==> config.mk <==
export PLATFORM = asap7
export DESIGN_NAME = alu_exec_unit
export DESIGN_NICKNAME = d
export VERILOG_FILES = /design/src/rtl/alu_pkg.sv /design/src/rtl/mul_iter.sv /design/src/rtl/alu_exec_unit.sv
export SDC_FILE = /design/constraint.sdc
export NUM_CORES = 1
export LEC_CHECK = 0
export BUFFER_PORTS_ARGS = -buffer_cell BUFx2_ASAP7_75t_R
export CORE_MARGIN = 1
export CORE_UTILIZATION = 60
export CORNER = WC
export CTS_BUF_LIST = BUFx8_ASAP7_75t_R
export DETAILED_ROUTE_END_ITERATION = 7
export PLACE_DENSITY_LB_ADDON = 0.3
export SYNTH_ARGS = -nofsm -noshare
export SYNTH_HDL_FRONTEND = slang
export SYNTH_HIERARCHICAL = 1
export SYNTH_MINIMUM_KEEP_SIZE = 0
export SYNTH_SLANG_ARGS = --single-unit
==> constraint.sdc <==
# times in ps, capacitances in fF
create_clock -name clk_i -period 4160 [get_ports clk_i]
set_input_delay 1248 -clock clk_i [delete_from_list [all_inputs] [get_ports clk_i]]
set_output_delay 1248 -clock clk_i [all_outputs]
set_load 2 [all_outputs]
==> src/rtl/alu_pkg.sv <==
// rtl/alu_pkg.sv - shared ALU control codes and execution-unit FSM encoding
package alu_pkg;

  localparam logic [3:0] ALU_AND  = 4'd0;
  localparam logic [3:0] ALU_XOR  = 4'd1;
  localparam logic [3:0] ALU_SLL  = 4'd2;
  localparam logic [3:0] ALU_ADD  = 4'd3;
  localparam logic [3:0] ALU_SUB  = 4'd4;
  localparam logic [3:0] ALU_MUL  = 4'd5;
  localparam logic [3:0] ALU_ADDI = 4'd6;
  localparam logic [3:0] ALU_SRAI = 4'd7;
  localparam logic [3:0] ALU_LDSD = 4'd8;
  localparam logic [3:0] ALU_BEQ  = 4'd9;

  typedef enum logic [1:0] {
    ST_IDLE = 2'd0,
    ST_MUL  = 2'd1,
    ST_DONE = 2'd2
  } state_t;

endpackage

==> src/rtl/mul_iter.sv <==
// rtl/mul_iter.sv - iterative shift-add multiplier retiring BITS_PER_CYCLE multiplier bits per step
module mul_iter #(
  parameter int DATA_WIDTH     = 32,
  parameter int BITS_PER_CYCLE = 1
) (
  input  logic                  clk,
  input  logic                  rst,
  input  logic                  abort,
  input  logic                  start,
  input  logic [DATA_WIDTH-1:0] a,
  input  logic [DATA_WIDTH-1:0] b,
  output logic                  done,
  output logic [DATA_WIDTH-1:0] product
);

  localparam int STEPS = DATA_WIDTH / BITS_PER_CYCLE;
  localparam int CW    = (STEPS > 1) ? $clog2(STEPS) : 1;

  logic [DATA_WIDTH-1:0] acc;
  logic [DATA_WIDTH-1:0] mcand;
  logic [DATA_WIDTH-1:0] mplier;
  logic [DATA_WIDTH-1:0] partial;
  logic [CW-1:0]         count;
  logic                  busy;

  // product is the accumulator including the current step, so the final
  // value is visible on the same cycle done is high
  always_comb begin
    partial = '0;
    for (int j = 0; j < BITS_PER_CYCLE; j++) begin
      if (mplier[j]) partial = partial + (mcand << j);
    end
    product = acc + partial;
    done    = busy && (count == CW'(STEPS - 1));
  end

  always_ff @(posedge clk) begin
    if (rst || abort) begin
      busy   <= 1'b0;
      count  <= '0;
      acc    <= '0;
      mcand  <= '0;
      mplier <= '0;
    end else if (start) begin
      busy   <= 1'b1;
      count  <= '0;
      acc    <= '0;
      mcand  <= a;
      mplier <= b;
    end else if (busy) begin
      acc    <= product;
      mcand  <= mcand << BITS_PER_CYCLE;
      mplier <= mplier >> BITS_PER_CYCLE;
      count  <= count + 1'b1;
      if (done) busy <= 1'b0;
    end
  end

endmodule

==> src/rtl/alu_exec_unit.sv <==
// rtl/alu_exec_unit.sv - EX-stage execution unit: registered single-cycle ALU plus iterative MUL
module alu_exec_unit
  import alu_pkg::*;
#(
  parameter int DATA_WIDTH         = 32,
  parameter int MUL_BITS_PER_CYCLE = 1
) (
  input  logic                  clk_i,
  input  logic                  rst_i,
  input  logic                  flush_i,
  input  logic                  valid_i,
  input  logic [3:0]            ALUCtrl_i,
  input  logic [DATA_WIDTH-1:0] data1_i,
  input  logic [DATA_WIDTH-1:0] data2_i,
  output logic                  ready_o,
  output logic                  valid_o,
  output logic [DATA_WIDTH-1:0] data_o,
  output logic                  Zero_o
);

  localparam int SHW = $clog2(DATA_WIDTH);

  state_t                state;
  state_t                state_next;
  logic                  accept;
  logic                  is_mul;
  logic                  mul_done;
  logic [DATA_WIDTH-1:0] mul_product;
  logic [DATA_WIDTH-1:0] alu_result;
  logic [SHW-1:0]        shamt;
  logic                  valid_next;
  logic [DATA_WIDTH-1:0] data_next;

  assign ready_o = (state != ST_MUL);
  assign accept  = valid_i & ready_o & ~flush_i;
  assign is_mul  = (ALUCtrl_i == ALU_MUL);
  assign shamt   = data2_i[SHW-1:0];

  always_comb begin
    alu_result = '0;
    case (ALUCtrl_i)
      ALU_AND:                      alu_result = data1_i & data2_i;
      ALU_XOR:                      alu_result = data1_i ^ data2_i;
      ALU_SLL:                      alu_result = data1_i << shamt;
      ALU_ADD, ALU_ADDI, ALU_LDSD:  alu_result = data1_i + data2_i;
      ALU_SUB, ALU_BEQ:             alu_result = data1_i - data2_i;
      ALU_SRAI:                     alu_result = $unsigned($signed(data1_i) >>> shamt);
      default:                      alu_result = '0;
    endcase
  end

  // Operands are captured inside the multiplier at accept, so later input
  // changes during the busy window have no effect.
  mul_iter #(
    .DATA_WIDTH    (DATA_WIDTH),
    .BITS_PER_CYCLE(MUL_BITS_PER_CYCLE)
  ) u_mul (
    .clk    (clk_i),
    .rst    (rst_i),
    .abort  (flush_i),
    .start  (accept & is_mul),
    .a      (data1_i),
    .b      (data2_i),
    .done   (mul_done),
    .product(mul_product)
  );

  always_ff @(posedge clk_i) begin
    if (rst_i) state <= ST_IDLE;
    else       state <= state_next;
  end

  always_comb begin
    state_next = state;
    if (flush_i) begin
      state_next = ST_IDLE;
    end else begin
      case (state)
        ST_IDLE, ST_DONE: state_next = (accept && is_mul) ? ST_MUL : ST_IDLE;
        ST_MUL:           state_next = mul_done ? ST_DONE : ST_MUL;
        default:          state_next = ST_IDLE;
      endcase
    end
  end

  always_comb begin
    valid_next = 1'b0;
    data_next  = data_o;
    if (!flush_i) begin
      if (state == ST_MUL) begin
        if (mul_done) begin
          valid_next = 1'b1;
          data_next  = mul_product;
        end
      end else if (accept && !is_mul) begin
        valid_next = 1'b1;
        data_next  = alu_result;
      end
    end
  end

  always_ff @(posedge clk_i) begin
    if (rst_i) begin
      valid_o <= 1'b0;
      data_o  <= '0;
      Zero_o  <= 1'b1;
    end else begin
      valid_o <= valid_next;
      data_o  <= data_next;
      Zero_o  <= (data_next == '0);
    end
  end

endmodule

==> asap7_excerpts/config.mk <==
# Excerpt of asap7/config.mk
# The design's config.mk overrides what is set with ?=.
export DONT_USE_CELLS          = *x1p*_ASAP7* *xp*_ASAP7*
export DONT_USE_CELLS          += SDF* ICG*
export MIN_ROUTING_LAYER       ?= M2
export MIN_CLK_ROUTING_LAYER   ?= M4
export MAX_ROUTING_LAYER       ?= M7
==> asap7_excerpts/tech.lef <==
# Excerpt of asap7/lef/asap7_tech_1x_201209.lef
LAYER M1
  TYPE ROUTING ;
  DIRECTION VERTICAL ;
  PITCH 0.036 ;
  WIDTH 0.018 ;
END M1
LAYER M2
  TYPE ROUTING ;
  DIRECTION HORIZONTAL ;
  WIDTH 0.018 ;
  PITCH 0.045 0.036 ;
END M2
LAYER M3
  TYPE ROUTING ;
  DIRECTION VERTICAL ;
  PITCH 0.036 ;
  WIDTH 0.018 ;
END M3
LAYER M4
  TYPE ROUTING ;
  DIRECTION HORIZONTAL ;
  PITCH 0.048 ;
  WIDTH 0.024 ;
END M4
LAYER M5
  TYPE ROUTING ;
  DIRECTION VERTICAL ;
  PITCH 0.048 ;
  WIDTH 0.024 ;
END M5
LAYER M6
  TYPE ROUTING ;
  DIRECTION HORIZONTAL ;
  PITCH 0.064 ;
  WIDTH 0.032 ;
END M6
LAYER M7
  TYPE ROUTING ;
  DIRECTION VERTICAL ;
  PITCH 0.064 ;
  WIDTH 0.032 ;
  TYPE ROUTING ;
  DIRECTION VERTICAL ;
END M7
# Excerpt of asap7/lef/asap7sc7p5t_28_R_1x_220121a.lef
SITE asap7sc7p5t
  CLASS CORE ;
  SIZE 0.054 BY 0.270 ;
END asap7sc7p5t
==> asap7_excerpts/setRC.tcl <==
# Excerpt of asap7/setRC.tcl
# Resistance in kohm and capacitance in fF, per um of wire. Final timing uses extracted values instead.
set_layer_rc -layer M2 -resistance 4.62311E-02 -capacitance 1.84542E-01
set_layer_rc -layer M3 -resistance 3.63251E-02 -capacitance 1.53955E-01
set_layer_rc -layer M4 -resistance 2.03083E-02 -capacitance 1.89434E-01
set_layer_rc -layer M5 -resistance 1.93005E-02 -capacitance 1.71593E-01
set_layer_rc -layer M6 -resistance 1.18619E-02 -capacitance 1.76146E-01
set_layer_rc -layer M7 -resistance 1.25311E-02 -capacitance 1.47030E-01
set_wire_rc -signal -resistance 3.23151E-02 -capacitance 1.73323E-01
set_wire_rc -clock -resistance 5.13971E-02 -capacitance 1.44549E-01
==> asap7_excerpts/cells.lib <==
/* An excerpt, not the whole library; the values are those that the flow read. It holds, for a
   selection of cell families, the type with the most total area after synthesis (run 1). It also
   covers part of the worst setup path after layout (run 1). Some of that path's arcs have their
   delay table, in full. The other tables are samples, cut to their first index points. Units and
   nominal conditions, the same in each file, are given once. Everything else is left out. */
/* asap7/lib/NLDM/asap7sc7p5t_AO_RVT_SS_nldm_211120.lib.gz */
library (asap7sc7p5t_AO_RVT_SS_nldm_211120) {
  delay_model : table_lookup;
  capacitive_load_unit (1,ff);
  leakage_power_unit : "1pW";
  time_unit : "1ps";
  voltage_unit : "1V";
  input_threshold_pct_fall : 50;
  input_threshold_pct_rise : 50;
  nom_temperature : 100;
  nom_voltage : 0.63;
  output_threshold_pct_fall : 50;
  output_threshold_pct_rise : 50;
  slew_lower_threshold_pct_fall : 10;
  slew_lower_threshold_pct_rise : 10;
  slew_upper_threshold_pct_fall : 90;
  slew_upper_threshold_pct_rise : 90;
  operating_conditions (PVT_0P63V_100C) {
    process : 1;
    temperature : 100;
    voltage : 0.63;
  }
  cell (AO21x1_ASAP7_75t_R) {
    area : 0.08748;
    leakage_power () {
      value : 1595.57;
    }
    pin (Y) {
      direction : output;
      function : "(A1 * A2) + (B)";
    }
    pin (A1) {
      direction : input;
      capacitance : 0.514506;
    }
    pin (A2) {
      direction : input;
      capacitance : 0.528252;
    }
    pin (B) {
      direction : input;
      capacitance : 0.529141;
    }
  }
}
/* asap7/lib/NLDM/asap7sc7p5t_OA_RVT_SS_nldm_211120.lib.gz */
library (asap7sc7p5t_OA_RVT_SS_nldm_211120) {
  lu_table_template (delay_template_7x7_x1) {
    variable_1 : input_net_transition;
    variable_2 : total_output_net_capacitance;
  }
  cell (OA211x2_ASAP7_75t_R) {
    area : 0.11664;
    leakage_power () {
      value : 2244.72;
    }
    pin (Y) {
      direction : output;
      function : "(A1 * B * C) + (A2 * B * C)";
      timing () {
        related_pin : "A2";
        timing_sense : positive_unate;
        timing_type : combinational;
        cell_rise (delay_template_7x7_x1) {
          index_1 ("5, 10, 20, 40, 80, 160, 320");
          index_2 ("1.44, 2.88, 5.76, 11.52, 23.04, 46.08, 92.16");
          values ( \
            "37.2844, 43.7591, 54.6589, 74.1348, 111.435, 185.298, 332.682", \
            "38.6386, 45.1171, 56.013, 75.4973, 112.799, 186.667, 334.032", \
            "41.541, 48.0157, 58.9054, 78.4, 115.705, 189.584, 336.954", \
            "47.8231, 54.2805, 65.1626, 84.6515, 121.968, 195.848, 343.224", \
            "58.3375, 64.9339, 75.8598, 95.3524, 132.721, 206.547, 353.871", \
            "72.3161, 79.0523, 90.2397, 109.89, 147.56, 221.516, 368.843", \
            "91.0032, 98.3797, 109.835, 129.669, 167.146, 241.379, 388.786" \
          );
        }
      }
    }
    pin (A1) {
      direction : input;
      capacitance : 0.452518;
    }
    pin (A2) {
      direction : input;
      capacitance : 0.481403;
    }
    pin (B) {
      direction : input;
      capacitance : 0.364942;
    }
    pin (C) {
      direction : input;
      capacitance : 0.375156;
    }
  }
}
/* asap7/lib/NLDM/asap7sc7p5t_SEQ_RVT_SS_nldm_220123.lib */
library (asap7sc7p5t_SEQ_RVT_SS_nldm_220123) {
  power_lut_template (passive_power_template_7x1) {
    variable_1 : input_transition_time;
  }
  cell (DFFHQNx1_ASAP7_75t_R) {
    area : 0.2916;
    leakage_power () {
      value : 3148.24;
    }
    pin (QN) {
      direction : output;
      function : "IQN";
    }
    pin (CLK) {
      direction : input;
      capacitance : 0.446638;
      internal_power () {
        when : "(!D * !QN)";
        fall_power (passive_power_template_7x1) {
          index_1 ("5, 10, 20");
          values ( \
            "0.451302, 0.449199, 0.445102" \
          );
        }
      }
    }
    pin (D) {
      direction : input;
      capacitance : 0.524726;
    }
    ff (IQN,IQNN) {
      clocked_on : "CLK";
      next_state : "!D";
    }
  }
}
/* asap7/lib/NLDM/asap7sc7p5t_SIMPLE_RVT_SS_nldm_211120.lib.gz */
library (asap7sc7p5t_SIMPLE_RVT_SS_nldm_211120) {
  lu_table_template (delay_template_7x7_x1) {
    variable_1 : input_net_transition;
    variable_2 : total_output_net_capacitance;
  }
  cell (AND5x1_ASAP7_75t_R) {
    area : 0.11664;
    pin (Y) {
      direction : output;
      function : "(A * B * C * D * E)";
      timing () {
        related_pin : "D";
        timing_sense : positive_unate;
        timing_type : combinational;
        cell_rise (delay_template_7x7_x1) {
          index_1 ("5, 10, 20, 40, 80, 160, 320");
          index_2 ("5.76, 11.52, 23.04, 46.08, 92.16, 184.32, 368.64");
          values ( \
            "90.91, 128.674, 202.595, 349.888, 644.245, 1232.78, 2409.89", \
            "92.2063, 129.976, 203.894, 351.189, 645.547, 1234.26, 2411.19", \
            "94.3421, 132.114, 206.036, 353.329, 647.687, 1236.22, 2413.33", \
            "97.9564, 135.735, 209.671, 356.964, 651.338, 1239.91, 2416.98", \
            "104.178, 141.967, 215.909, 363.196, 657.557, 1246.3, 2423.2", \
            "114.341, 152.516, 226.56, 373.852, 668.272, 1256.77, 2433.87", \
            "129.3, 167.793, 242.268, 389.783, 684.155, 1272.64, 2449.82" \
          );
        }
      }
    }
    pin (A) {
      direction : input;
      capacitance : 0.481024;
    }
    pin (B) {
      direction : input;
      capacitance : 0.433086;
    }
    pin (C) {
      direction : input;
      capacitance : 0.431762;
    }
    pin (D) {
      direction : input;
      capacitance : 0.431474;
    }
    pin (E) {
      direction : input;
      capacitance : 0.469494;
    }
  }
  cell (NAND2x1_ASAP7_75t_R) {
    area : 0.08748;
    pin (Y) {
      direction : output;
      function : "(!A) + (!B)";
      timing () {
        related_pin : "A";
        timing_sense : negative_unate;
        timing_type : combinational;
        cell_rise (delay_template_7x7_x1) {
          index_1 ("5, 10, 20, 40, 80, 160, 320");
          index_2 ("0.72, 1.44, 2.88, 5.76, 11.52, 23.04, 46.08");
          values ( \
            "15.0962, 19.883, 29.2549, 47.7918, 84.6969, 158.391, 305.688", \
            "16.7544, 21.5823, 30.9931, 49.4975, 86.3887, 160.096, 307.408", \
            "20.3222, 25.1208, 34.5319, 53.1347, 90.0094, 163.691, 310.89", \
            "27.0473, 32.5429, 42.1174, 60.3528, 97.3364, 171.251, 318.23", \
            "36.5192, 44.0199, 56.3233, 75.6876, 112.783, 186.234, 333.076", \
            "49.6106, 59.9014, 76.6312, 102.907, 143.096, 216.843, 363.528", \
            "67.8863, 81.7722, 104.887, 140.586, 195.538, 278.349, 425.004" \
          );
        }
      }
    }
    pin (A) {
      direction : input;
      capacitance : 0.924899;
    }
    pin (B) {
      direction : input;
      capacitance : 0.924444;
    }
  }
  cell (XNOR2x2_ASAP7_75t_R) {
    area : 0.16038;
    leakage_power () {
      value : 3279.96;
    }
    pin (Y) {
      direction : output;
      function : "(A * B) + (!A * !B)";
    }
    pin (A) {
      direction : input;
      capacitance : 0.902191;
    }
    pin (B) {
      direction : input;
      capacitance : 0.858791;
    }
  }
}
Word-level counts from Yosys, hierarchy flattened
Index checks and enable logic that the tools add are counted.

Logic and storage cells: 67. Bits of input ports: 72. Bits in registers: 138. Output and inout port bits: 35.

Bitwise logic cells: 6. Add/sub/neg operators: 4. Shift-type cells: 2. Mux-type cells: 19. Reduce and logical (&&, ||, !) cells: 14. Equal/unequal tests: 13.

Operator list (number): two-way mux 32 bit (9); one-hot mux 32 bit (6 select lines) (1); adder 32 bit (2); bitwise AND 32 bit (1); zero test 32 bit (1); << shifter 32 x 5 -> 32 bit (1); >>> shifter 32 x 5 -> 32 bit (1); subtractor 32 bit (1); XOR 32 bit (1); == test 4 x 3 -> 1 bit, second input constant (4); == test 4 x 2 -> 1 bit, second input constant (2); == test 4 bit, second input constant (2); OR reduction 2 bit (4); two-way mux 1 bit (7); adder 5 x 1 -> 5 bit, second input constant (1); == test 5 bit, second input constant (1); == test 4 x 1 -> 1 bit, second input constant (1); zero test 4 bit (1); one-hot mux 2 bit (2 select lines) (1); bitwise AND 1 bit (3); logical AND 1 bit (3); OR reduction 3 bit (1); == test 2 x 1 -> 1 bit, second input constant (1); == test 2 bit, second input constant (1); other kinds (7) (7).

Logic depth before layout (Yosys ltp)
Gate-level depths: netlist (run 1).

Word-level depth: 8. Mapped depth: 26. Mapped depth without buffers: 20.

Hierarchy
The synthesis (run 1) kept the hierarchy.

Modules (own cells, without submodules): alu_exec_unit (instances 1, cells an instance 1690, area each 177.380 um^2, seq. area each 10.498 um^2); mul_iter (instances 1, cells an instance 1201, area each 141.645 um^2, seq. area each 29.743 um^2).

Worst setup path before layout (run 1)
No wires, ideal clock.

Path kind: input port to flip-flop. Start: input data2_i[0]. End: register Zero_o. Stages: 21. Data required time: 4131.3 ps. Path buffers: 6. Setup time: 28.7 ps. Setup slack: 1851.6 ps. Arrival: 2279.7 ps. Cell sequence: BUFx2 -> BUFx2 -> BUFx2 -> BUFx2 -> BUFx2 -> BUFx2 -> AND3x1 -> XNOR2x2 -> FAx1 -> AOI21x1 -> OA22x2 -> AO221x2 -> AO221x2 -> AO32x1 -> NOR3x1 -> AO221x2 -> AND5x2 -> AND4x1 -> AND5x1 -> AND5x2 -> AO31x2.

Word-level cells in the longest chain between the ends: 6. Elaborated cells on any way between the ends: 11. Classes of those cells: 2 x add/sub; 2 x shift; 4 x mux; 2 x bitwise; 1 x reduce/logical.

RTL lines: start, declared (RTL line alu_exec_unit.sv:14) `input logic [DATA_WIDTH-1:0] data2_i,`; subtractor 32 bit, or another cell as far along (RTL line alu_exec_unit.sv:46) `ALU_SUB, ALU_BEQ: alu_result = data1_i - data2_i;`; one-hot mux 32 bit (6 select lines) * (RTL line alu_exec_unit.sv:41) `case (ALUCtrl_i)`; two-way mux 32 bit * (RTL line alu_exec_unit.sv:95) `end else if (accept && !is_mul) begin`; two-way mux 32 bit * (RTL line alu_exec_unit.sv:90) `if (state == ST_MUL) begin`; two-way mux 32 bit * (RTL line alu_exec_unit.sv:89) `if (!flush_i) begin`; zero test 32 bit * (RTL line alu_exec_unit.sv:110) `Zero_o <= (data_next == '0);`; end signal, assigned (RTL line alu_exec_unit.sv:110); end, declared (RTL line alu_exec_unit.sv:18) `output logic Zero_o`.

Every way passes the cells marked *; elsewhere a longest branch is shown, timed or not. A chain may end at the register's enable or synchronous reset.

Worst setup path in the final report (run 1)
Same ends and word-level chain as after synthesis.

Cells and area after synthesis (run 1), for the excerpt's cell types
Instances and area: DFFHQNx1 (number 138, area of all instances 40.241 um^2); OA211x2 (number 213, area of all instances 24.844 um^2); AO21x1 (number 283, area of all instances 24.757 um^2); XNOR2x2 (number 132, area of all instances 21.170 um^2); NAND2x1 (number 191, area of all instances 16.709 um^2); AND5x1 (number 10, area of all instances 1.166 um^2); types not in the excerpt (49) (number 1924, area of all instances 190.138 um^2); all cells (number 2891, area of all instances 319.025 um^2).

Cell delays on the worst setup path of the routed design (run 1)
Loads are pin plus wire capacitance. Wire resistance can move a delay away from a plain table lookup.

Path kind: input port to flip-flop. Arrival at the input port: 1248.0 ps.

Arcs: BUFx5 (arc A -> Y, edge in and out fall -> fall, wire delay to the input 0.0 ps, slew at the input 0.1 ps, fanout 73, output load 56.36 fF, arc delay 55.1 ps, arrival at the output 1303.1 ps); BUFx5 (arc A -> Y, edge in and out fall -> fall, wire delay to the input 56.9 ps, slew at the input 216.9 ps, fanout 66, output load 49.44 fF, arc delay 125.1 ps, arrival at the output 1485.1 ps); NAND2x1 (arc A -> Y, edge in and out fall -> rise, wire delay to the input 29.2 ps, slew at the input 154.4 ps, fanout 3, output load 1.82 fF, arc delay 63.1 ps, arrival at the output 1577.4 ps); OA211x2 (arc B -> Y, edge in and out rise -> rise, wire delay to the input 0.1 ps, slew at the input 70.0 ps, fanout 1, output load 0.58 fF, arc delay 50.8 ps, arrival at the output 1628.3 ps); AO21x1 (arc B -> Y, edge in and out rise -> rise, wire delay to the input 0.0 ps, slew at the input 22.5 ps, fanout 4, output load 3.63 fF, arc delay 44.5 ps, arrival at the output 1672.8 ps); OA211x2 (arc A2 -> Y, edge in and out rise -> rise, wire delay to the input 0.9 ps, slew at the input 61.7 ps, fanout 2, output load 1.66 fF, arc delay 54.5 ps, arrival at the output 1728.2 ps); AOI211x1 (arc B -> Y, edge in and out rise -> fall, wire delay to the input 0.1 ps, slew at the input 30.6 ps, fanout 1, output load 1.05 fF, arc delay 21.7 ps, arrival at the output 1750.0 ps); OR5x1 (arc E -> Y, edge in and out fall -> fall, wire delay to the input 0.1 ps, slew at the input 70.5 ps, fanout 1, output load 0.95 fF, arc delay 82.9 ps, arrival at the output 1833.1 ps); AOI211x1 (arc B -> Y, edge in and out fall -> rise, wire delay to the input 0.1 ps, slew at the input 30.7 ps, fanout 1, output load 2.09 fF, arc delay 38.3 ps, arrival at the output 1871.4 ps); OA21x2 (arc A2 -> Y, edge in and out rise -> rise, wire delay to the input 0.5 ps, slew at the input 66.6 ps, fanout 2, output load 1.72 fF, arc delay 48.3 ps, arrival at the output 1920.2 ps); AND5x1 (arc E -> Y, edge in and out rise -> rise, wire delay to the input 0.1 ps, slew at the input 22.2 ps, fanout 1, output load 0.79 fF, arc delay 62.6 ps, arrival at the output 1982.9 ps); AND4x1 (arc C -> Y, edge in and out rise -> rise, wire delay to the input 0.1 ps, slew at the input 25.8 ps, fanout 1, output load 1.09 fF, arc delay 50.4 ps, arrival at the output 2033.4 ps); AND5x2 (arc E -> Y, edge in and out rise -> rise, wire delay to the input 0.1 ps, slew at the input 28.8 ps, fanout 1, output load 0.57 fF, arc delay 60.4 ps, arrival at the output 2093.9 ps); AND4x1 (arc B -> Y, edge in and out rise -> rise, wire delay to the input 0.0 ps, slew at the input 20.1 ps, fanout 1, output load 0.98 fF, arc delay 46.9 ps, arrival at the output 2140.9 ps); AND5x1 (arc D -> Y, edge in and out rise -> rise, wire delay to the input 0.1 ps, slew at the input 26.3 ps, fanout 1, output load 1.35 fF, arc delay 66.5 ps, arrival at the output 2207.5 ps); AND5x2 (arc B -> Y, edge in and out rise -> rise, wire delay to the input 0.2 ps, slew at the input 33.4 ps, fanout 1, output load 1.24 fF, arc delay 57.7 ps, arrival at the output 2265.4 ps); AO31x2 (arc A1 -> Y, edge in and out rise -> rise, wire delay to the input 0.1 ps, slew at the input 23.9 ps, fanout 1, output load 0.57 fF, arc delay 31.9 ps, arrival at the output 2297.5 ps).

Arrival: 2297.5 ps. Data required time: 4236.7 ps. Setup slack: 1939.2 ps.

==> results of run 1 <==
==> Yosys cell counts (all sizes together) (22+ instances only) <==
master  count
AND2      196
AND3      101
AND4       38
AO21      284
AO221      47
AO32       27
AOI21      62
AOI211     22
BUF       278
DFFHQN    138
INV       218
MAJ        43
NAND2     192
NOR2      139
OA21      153
OA211     213
OAI21      49
OR2        99
OR3       145
OR4        72
OR5        47
XNOR2     149
XOR2       26
==> how the worst max path moves through the flow <==
stage	to	slack, ps	depth (start not counted)
6_report	Zero_o	1939	17
5_1_grt	Zero_o	1942	16
3_5_place_dp	Zero_o	1858	16
3_3_place_gp	Zero_o	1863	16
2_1_floorplan	Zero_o	1852	21
4_1_cts	Zero_o	1970	16
==> layout by cell type, fill, tap and decap left out, types with 21 or more instances in the layout <==
cell type	netlist	final
AO32x1	27	27
OA211x2	213	213
NAND2x1	191	191
AOI211x1	22	22
OR5x1	45	45
NOR2x1	139	139
INVx1	218	213
AND4x1	37	37
AND2x2	196	196
OAI21x1	49	49
BUFx2	218	123
AOI21x1	62	62
NOR3x1	21	21
AND3x1	101	101
AO221x1	38	38
OR2x2	99	99
XOR2x2	26	26
OA21x2	153	153
OR3x1	143	143
AO21x1	283	283
DFFHQNx1	138	136
MAJx2	43	43
XNOR2x2	132	132
OR4x1	70	70
==> power groups by stage <==
stage               clock network (mW)  registers [mW]  logic [mW]
finish                          0.0280          0.0327      0.0470
global route                    0.0291          0.0327      0.0478
CTS                             0.0280          0.0327      0.0458
detailed placement                   0          0.0338      0.0457
global placement                     0          0.0338      0.0453
floorplan                            0          0.0335      0.0395
==> registers in the layout (all words and copies together) (netlist names) <==
register,flops
u_mul/busy,1
u_mul/mplier,32
Zero_o,1
valid_o,1
state,2
u_mul/acc,32
data_o,32
u_mul/count,5
u_mul/mcand,32
==> layout make-up <==
type / count / area [µm²]
clock inverters: 15 / 2.89
repair buffers: 137 / 10.3
fillers: 2926 / 211
well taps: 170 / 4.96
inverters: 218 / 9.62
flip-flops and latches: 138 / 40.3
clock buffers: 17 / 2.97
multi-input cells: 2257 / 246
==> logic make-up (layout without fill, tap and decap cells) <==
group                      count (synthesis)  count (layout)
AOI/OAI and AO/OA                        964             964
buffers and inverters                    496             387
and+or+nand+nor                         1073            1073
DFF                                      138             138
xor gates and xnor gates                 175             175
adders and majority gates                 45              45
==> routing by layer <==
| metal | vias up | share of wire, % | routed length (µm) | global-route usage, % |
|---|---|---|---|---|
| M1 | 10140 | - | - | - |
| M2 | 15247 | 31 | 2980 | 40.6 |
| M3 | 3074 | 46 | 4480 | 34.6 |
| M4 | 324 | 20 | 1910 | 9.02 |
| M5 | 28 | 3.2 | 316 | 3.96 |
| M6 | 8 | 0.26 | 25 | 0.0707 |
| M7 | - | 0.10 | 10 | 0.153 |
==> per-stage QoR <==
step	cell area (µm²)	power, mW	utilization [%]	setup WS (ps)	hold WS (ps)
finish	317	0.108	60.1	1939	99.8
global route	317	0.110	60.1	1942	104
CTS	317	0.106	60.1	1970	100
detailed placement	311	0.0794	59.0	1858	100
global placement	311	0.0791	59.0	1863	98.8
floorplan	319	0.0730	-	1852	96.5
==> worst register-to-register path, stage by stage, from the launching register on <==
cell and delay, ps:
DFFHQNx3 190, BUFx5 131, OR5x1 141, AO33x2 75, OR3x1 48, AO21x1 75
NAND2x2 53, XNOR2x2 64, XNOR2x2 43, NAND2x1 20, OA21x2 40, OA21x2 34
AO21x1 31, AO221x1 42, OA211x2 47, OA211x2 42, AND4x1 48, AND5x1 67
AND5x2 58, AO31x2 32
==> results.toml, run 1 <==
[worst_hold_path]
hold_class = "reg2reg"
hold_depth = 2
min_to = "data_o[22]"
worstHoldStart = "data_o[22]"

[global_route]
grt.overflow.total = 0
first_global_vias = 24160
grt_pass1_wl_mm = 14.0
grt_max_degree = 83
grtUsageTotal_pct = 18.1

[clocking]
hold_buffers = 0
cts_made_buffers = 17
path_clk_slew_ps = 27
clk_root_buffer_cell = "BUFx8"
cts_tree = "done"
postCtsSetupRepairBufs = 0
cts_htree_levels = 4
clockBufferDepth = 2
cts.sinks = 138
cts.repair.resized = 0
clk_latency_ps = 100

[worst_setup_path]
crit-reg2reg-capture = "Zero_o"
start_kind = "input port"
crit_required_ps = 4237
critPathBufInv = 2
r2r_start = "u_mul/mplier[0]"
crit_arrival_ps = 2297
rrSetupSlack_ps = 2864
crit_chain = "BUFx5 -> BUFx5 -> NAND2x1 -> OA211x2 -> AO21x1 -> OA211x2 -> AOI211x1 -> OR5x1 -> AOI211x1 -> OA21x2 -> AND5x1 -> AND4x1 -> AND5x2 -> AND4x1 -> AND5x1 -> AND5x2 -> AO31x2"
end_kind = "flip-flop"
critPathKind = "in2reg"
crit_fanout = 73
cpPeakStageDelay_ps = 125
crit_family = "simple AND/OR/NAND/NOR gates"
critPathLaunch = "data2_i[0]"
rr_worst_depth = 19
slowest_stage = "BUFx5"

[floorplan]
start_util_pct = 60.4
die_area_um2 = 628
num_rows = 85
num_io_pins = 107
core_um2 = 528
die_x_um = 25.1
die_h_um = 25.1

[timing]
fmax_mhz = 450
setup_violations = 0
min_period_over_period_pct = 53.4
max_slew_margin_pct = 14.2
hold_viol = 0
finalCriticalPeriod_ps = 2221
rsz0062_at_grt = "no"
tightest_slew_ps = 274
setup_tns_ps = 0
slew_violations = 0
final.setup_skew_ps = 8.35

[power]
p_sw_share_pct = 36.5
pwr-share-seq_pct = 30.4
p_sw_mw = 0.0393
p_per_area_nw_per_um2 = 339
power.internal_mw = 0.0644
ir_drop_mv = 0.164
combPwrFrac_pct = 43.6
total_leakage_power_nw = 4000
clockPowerShare_pct = 26.0

[yosys]
synth-seq-cells = 138
synth_area_leaders = "DFFHQNx1 (13%), OA211x2 (7.8%), AO21x1 (7.8%), XNOR2x2 (6.6%), AND2x2 (5.4%)"
synth.top_cell.area_share_pct = 12.6
ys_seq_area_share_pct = 12.6
synthXorXnorAreaFrac_pct = 8.88
yosys.area_share.simple_pct = 31.4
synth-compound-area-share_pct = 35.0
synthAdderAreaFrac_pct = 1.90
synth_comb_area_leader = "compound AO/OA/AOI/OAI gates"
yosysWarnings = 33
ys_types = 55
synth-async-reset-ratio_pct = 0
syn_inst = 2891
synthesis.nets = 2965
syn_avg_cell_area_um2 = 0.110
yosysTopAreaCell = "DFFHQNx1"
syn_area_um2 = 319
ys.flop_type = "DFFHQNx1"

[placed_design]
gp_congestion = 0.707
io_buffers = 106
dp_hpwl_mm = 7.47
dp.cells = 2920

[routing]
drt_iter0_drc = 1041
antenna_left = 0
routedWlPerCell_um = 3.29
first_pass_iters = 5
wirelength_mm = 9.72
drc = 0
vias = 28821
post_drt_via_cell_ratio = 9.76

[layout]
insertedDiodeCount = 0
drive_gt1_share_pct = 41.0
layout.cells.non_filler = 2952
syn_to_final_growth_pct = -0.590
nNetsFinal = 2843

[run_status]
status = "complete, no violations"

[flow_run]
max-cap-violations = 0
(Power assumes the default switching activity.)
==> run 2: changes to the inputs <==
- clock period: 4160 -> 2090 ps (I/O delays scaled with it)
==> run 2 against run 1 <==
Non-clock buffer count grew 1. Via count up 0.66%. Sequential share of layout area about the same. Worst hold slack better by 2.2 ps. Critical path depth unchanged. Cell count unchanged. Power is 95% higher. Setup slack got worse by 1500 ps. Combinational power grew 91%. Utilization is 0.22 points lower.
==> results.toml, run 2 (synthesized netlist as in run 1, its figures left out) <==
[global_route]
grtUsageTotal_pct = 18.2
first_global_vias = 24175
grt_max_degree = 82
grt.overflow.total = 0
grt_pass1_wl_mm = 14.0

[layout]
mostFrequentLayoutCells = "AO21x1 (283), INVx1 (213), OA211x2 (213)"
nNetsFinal = 2844
final_common_cell = "AO21x1"
drive_gt1_share_pct = 41.0
insertedDiodeCount = 0
syn_to_final_growth_pct = -0.955

[timing]
max_slew_margin_pct = 3.67
slew_violations = 0
finalCriticalPeriod_ps = 1601
fmax_mhz = 624
hold_viol = 0
hold_slack_ps = 102
final.setup_skew_ps = 7.17
min_period_over_period_pct = 76.6
setup_slack_ps = 489
setup_tns_ps = 0
setup_violations = 0
tightest_slew_ps = 308
rsz0062_at_grt = "no"

[placed_design]
dpl_worst_slack_ps = 402
gp_congestion = 0.708
io_buffers = 106
dp_hpwl_mm = 7.50

[clocking]
clockBufferDepth = 2
cts.sinks = 138
hold_buffers = 0
postCtsSetupRepairBufs = 0
clk_root_buffer_cell = "BUFx8"
cts_tree = "done"
cts.repair.resized = 0
path_clk_slew_ps = 24
cts_htree_levels = 4
cts_made_buffers = 17
clk_latency_ps = 100

[power]
total_leakage_power_nw = 4000
p_total_mw = 0.210
ir_drop_mv = 0.347
p_per_area_nw_per_um2 = 664

[floorplan]
die_h_um = 25.1
core_um2 = 528
die_area_um2 = 628
die_x_um = 25.1
num_rows = 85
start_util_pct = 60.4
num_io_pins = 107

[worst_setup_path]
critPathKind = "in2reg"
start_kind = "input port"
crit_arrival_ps = 1677
crit_required_ps = 2166
crit_fanout = 78
end_kind = "flip-flop"

[routing]
wirelength_mm = 9.77
vias = 29011
post_drt_via_cell_ratio = 9.83
antenna_left = 0
drc = 0
first_pass_iters = 5
routedWlPerCell_um = 3.31
drt_iter0_drc = 999

[run_status]
status = "complete, no violations"

[flow_run]
max-cap-violations = 0

[worst_hold_path]
hold_class = "reg2reg"
## run 2: worst paths after layout
check | from | end | slack [ps] | depth (start not counted)
setup reg to reg | u_mul/mplier[0] | Zero_o | 803 | 19
hold reg to reg | data_o[22] | data_o[22] | 102 | 2
setup / recovery | data2_i[0] | Zero_o | 489 | 17
hold / removal | data_o[22] | data_o[22] | 102 | 2
## run 2: worst max-delay path, stage by stage
cell and delay (ps):
BUFx5 62, BUFx5 132, AND3x1 74, XNOR2x2 60, FAx1 57, AOI21x1 28, OA22x2 55, AO221x2 64
AO221x2 69, AO32x1 58, NOR3x1 24, AO221x2 43, AND5x2 60, AND4x1 48, AND5x1 66, AND5x2 57
AO31x2 33
## run 2: cell type report
cell class | count | area, µm²
Multi-Input combinational cell | 2257 | 246
Fill cell | 2882 | 212
Sequential cell | 138 | 40.3
Timing Repair Buffer | 138 | 10.4
Inverter | 218 | 9.62
Tap cell | 170 | 4.96
Clock buffer | 22 | 3.85
Clock inverter | 9 | 0.773
## run 2: where the power goes
group / internal (mW) / switching, mW
clock: 0.0294 / 0.0254
combinational: 0.0396 / 0.0469
sequential: 0.0632 / 0.00128
total: 0.132 / 0.0736
## run 2: through the flow
| step | util, % | cell area, µm² | instances |
|---|---|---|---|
| floorplan | - | 319 | 2891 |
| global placement | 59.0 | 311 | 2921 |
| detailed placement | 59.0 | 311 | 2921 |
| CTS | 59.9 | 316 | 2952 |
| global route | 59.9 | 316 | 2952 |
| finish | 59.9 | 316 | 2952 |
## run 2: layer usage
| layer | vias up | wire, µm | GRT usage [%] |
|---|---|---|---|
| M1 | 10143 | - | - |
| M2 | 15308 | 2990 | 40.3 |
| M3 | 3138 | 4500 | 34.9 |
| M4 | 392 | 1900 | 9.23 |
| M5 | 28 | 359 | 4.34 |
| M6 | 2 | 22 | 0.0101 |
| M7 | - | 4 | 0.0719 |
==> run 3: changes to the inputs <==
- clock period: 2090 -> 1570 ps (I/O delays scaled with it)
==> run 3 against run 2 <==
Worst hold slack worse by 1.2 ps. Largest power group unchanged. Non-clock buffer count rose by 11. Sequential power grew 33%. Clock power rose by 22%. Critical path depth did not move. Register-to-register slack worse by 440 ps. Critical path type unchanged.
==> results.toml, run 3 (synthesized netlist as in run 1, its figures left out) <==
[run_status]
status = "complete, no violations"

[routing]
wirelength_mm = 9.89
vias = 29177
drc = 0
first_pass_iters = 5
antenna_left = 0
routedWlPerCell_um = 3.34
post_drt_via_cell_ratio = 9.85
drt_iter0_drc = 1024

[power]
p_per_area_nw_per_um2 = 861
total_leakage_power_nw = 4010
ir_drop_mv = 0.383
p_total_mw = 0.272

[clocking]
clk_latency_ps = 102
cts_htree_levels = 4
clockBufferDepth = 2
cts_made_buffers = 17
hold_buffers = 0
postCtsSetupRepairBufs = 0
clk_root_buffer_cell = "BUFx8"
cts_tree = "done"
cts.repair.resized = 0
path_clk_slew_ps = 26
cts.sinks = 138

[timing]
min_period_over_period_pct = 88.3
setup_slack_ps = 183
hold_viol = 0
tightest_slew_ps = 262
setup_violations = 0
slew_violations = 0
max_slew_margin_pct = 18.1
finalCriticalPeriod_ps = 1387
final.setup_skew_ps = 8.94
fmax_mhz = 721
setup_tns_ps = 0
rsz0062_at_grt = "no"

[worst_setup_path]
slowest_stage = "NAND2x1"
crit_family = "simple AND/OR/NAND/NOR gates"
critPathLaunch = "ALUCtrl_i[0]"
rrSetupSlack_ps = 364
start_kind = "input port"
crit_required_ps = 1648
crit_fanout = 38
critPathBufInv = 3
crit_arrival_ps = 1465
end_kind = "flip-flop"
r2r_start = "u_mul/mplier[0]"
crit_chain = "BUFx2 -> BUFx5 -> OR4x1 -> BUFx3 -> NAND2x1 -> OR3x1 -> AO32x1 -> AOI211x1 -> OR4x1 -> AND2x2 -> XNOR2x2 -> OA211x2 -> OA211x2 -> AND4x1 -> AND5x1 -> AND5x2 -> AO31x2"
critPathKind = "in2reg"
cpPeakStageDelay_ps = 112

[placed_design]
gp_congestion = 0.743
io_buffers = 106
dp_hpwl_mm = 7.62
dpl_worst_slack_ps = 105

[worst_hold_path]
worstHoldStart = "data_o[13]"
hold_class = "reg2reg"

[layout]
syn_to_final_growth_pct = -0.809
nNetsFinal = 2855
mostFrequentLayoutCells = "AO21x1 (283), INVx1 (214), OA211x2 (213)"
insertedDiodeCount = 0
drive_gt1_share_pct = 41.2
fin_util_pct = 59.9
final_common_cell = "AO21x1"

[floorplan]
die_area_um2 = 628
core_um2 = 528
die_h_um = 25.1
start_util_pct = 60.4
num_rows = 85
die_x_um = 25.1
num_io_pins = 107

[global_route]
first_global_vias = 24395
grt.overflow.total = 0
grtUsageTotal_pct = 18.5
grt_max_degree = 75
grt_pass1_wl_mm = 14.2

[flow_run]
max-cap-violations = 0
## run 3: power breakdown
group | switching [mW] | internal (mW) | leakage (nW)
Combinational | 0.0627 | 0.0528 | 3580
Sequential | 0.00176 | 0.0841 | 354
Clock | 0.0342 | 0.0329 | 73.5
## run 3: cell type report
cell class	count	area, µm²
clock buffers	18	3.15
clock inverters	13	0.962
fillers	2855	211
inverters	218	9.62
multi-input cells	2257	246
flip-flops and latches	138	40.3
well taps	170	4.96
repair buffers	149	11.4
## run 3: final timing paths
path,cells past startpoint,end
hold / removal,2,data_o[13]
setup / recovery,17,Zero_o
hold reg to reg,2,data_o[13]
setup reg to reg,19,Zero_o
## run 3: routing by layer
layer	up-vias	wire length, µm	part of all wire, %	track usage (%)
M7	-	0	0	0
M6	0	24	0.24	0
M5	33	447	4.5	5.37
M4	402	1930	19	8.80
M3	3427	4490	45	35.1
M2	15154	3000	30	41.2
M1	10161	-	-	-
## run 3: tightest hold or removal path: cells and delay by family (launching register included)
family | cells | cell delay, ps
AO/OA/AOI/OAI | 1 | 33
AND/OR/NAND/NOR | 1 | 12
flip-flops | 1 | 78
## run 3: metrics by stage
step	hold slack, ps	cells	cell area [µm²]
finish	101	2963	316
global route	105	2963	316
CTS	99.8	2963	316
detailed placement	99.5	2932	312
global placement	99.1	2932	312
floorplan	96.5	2891	319
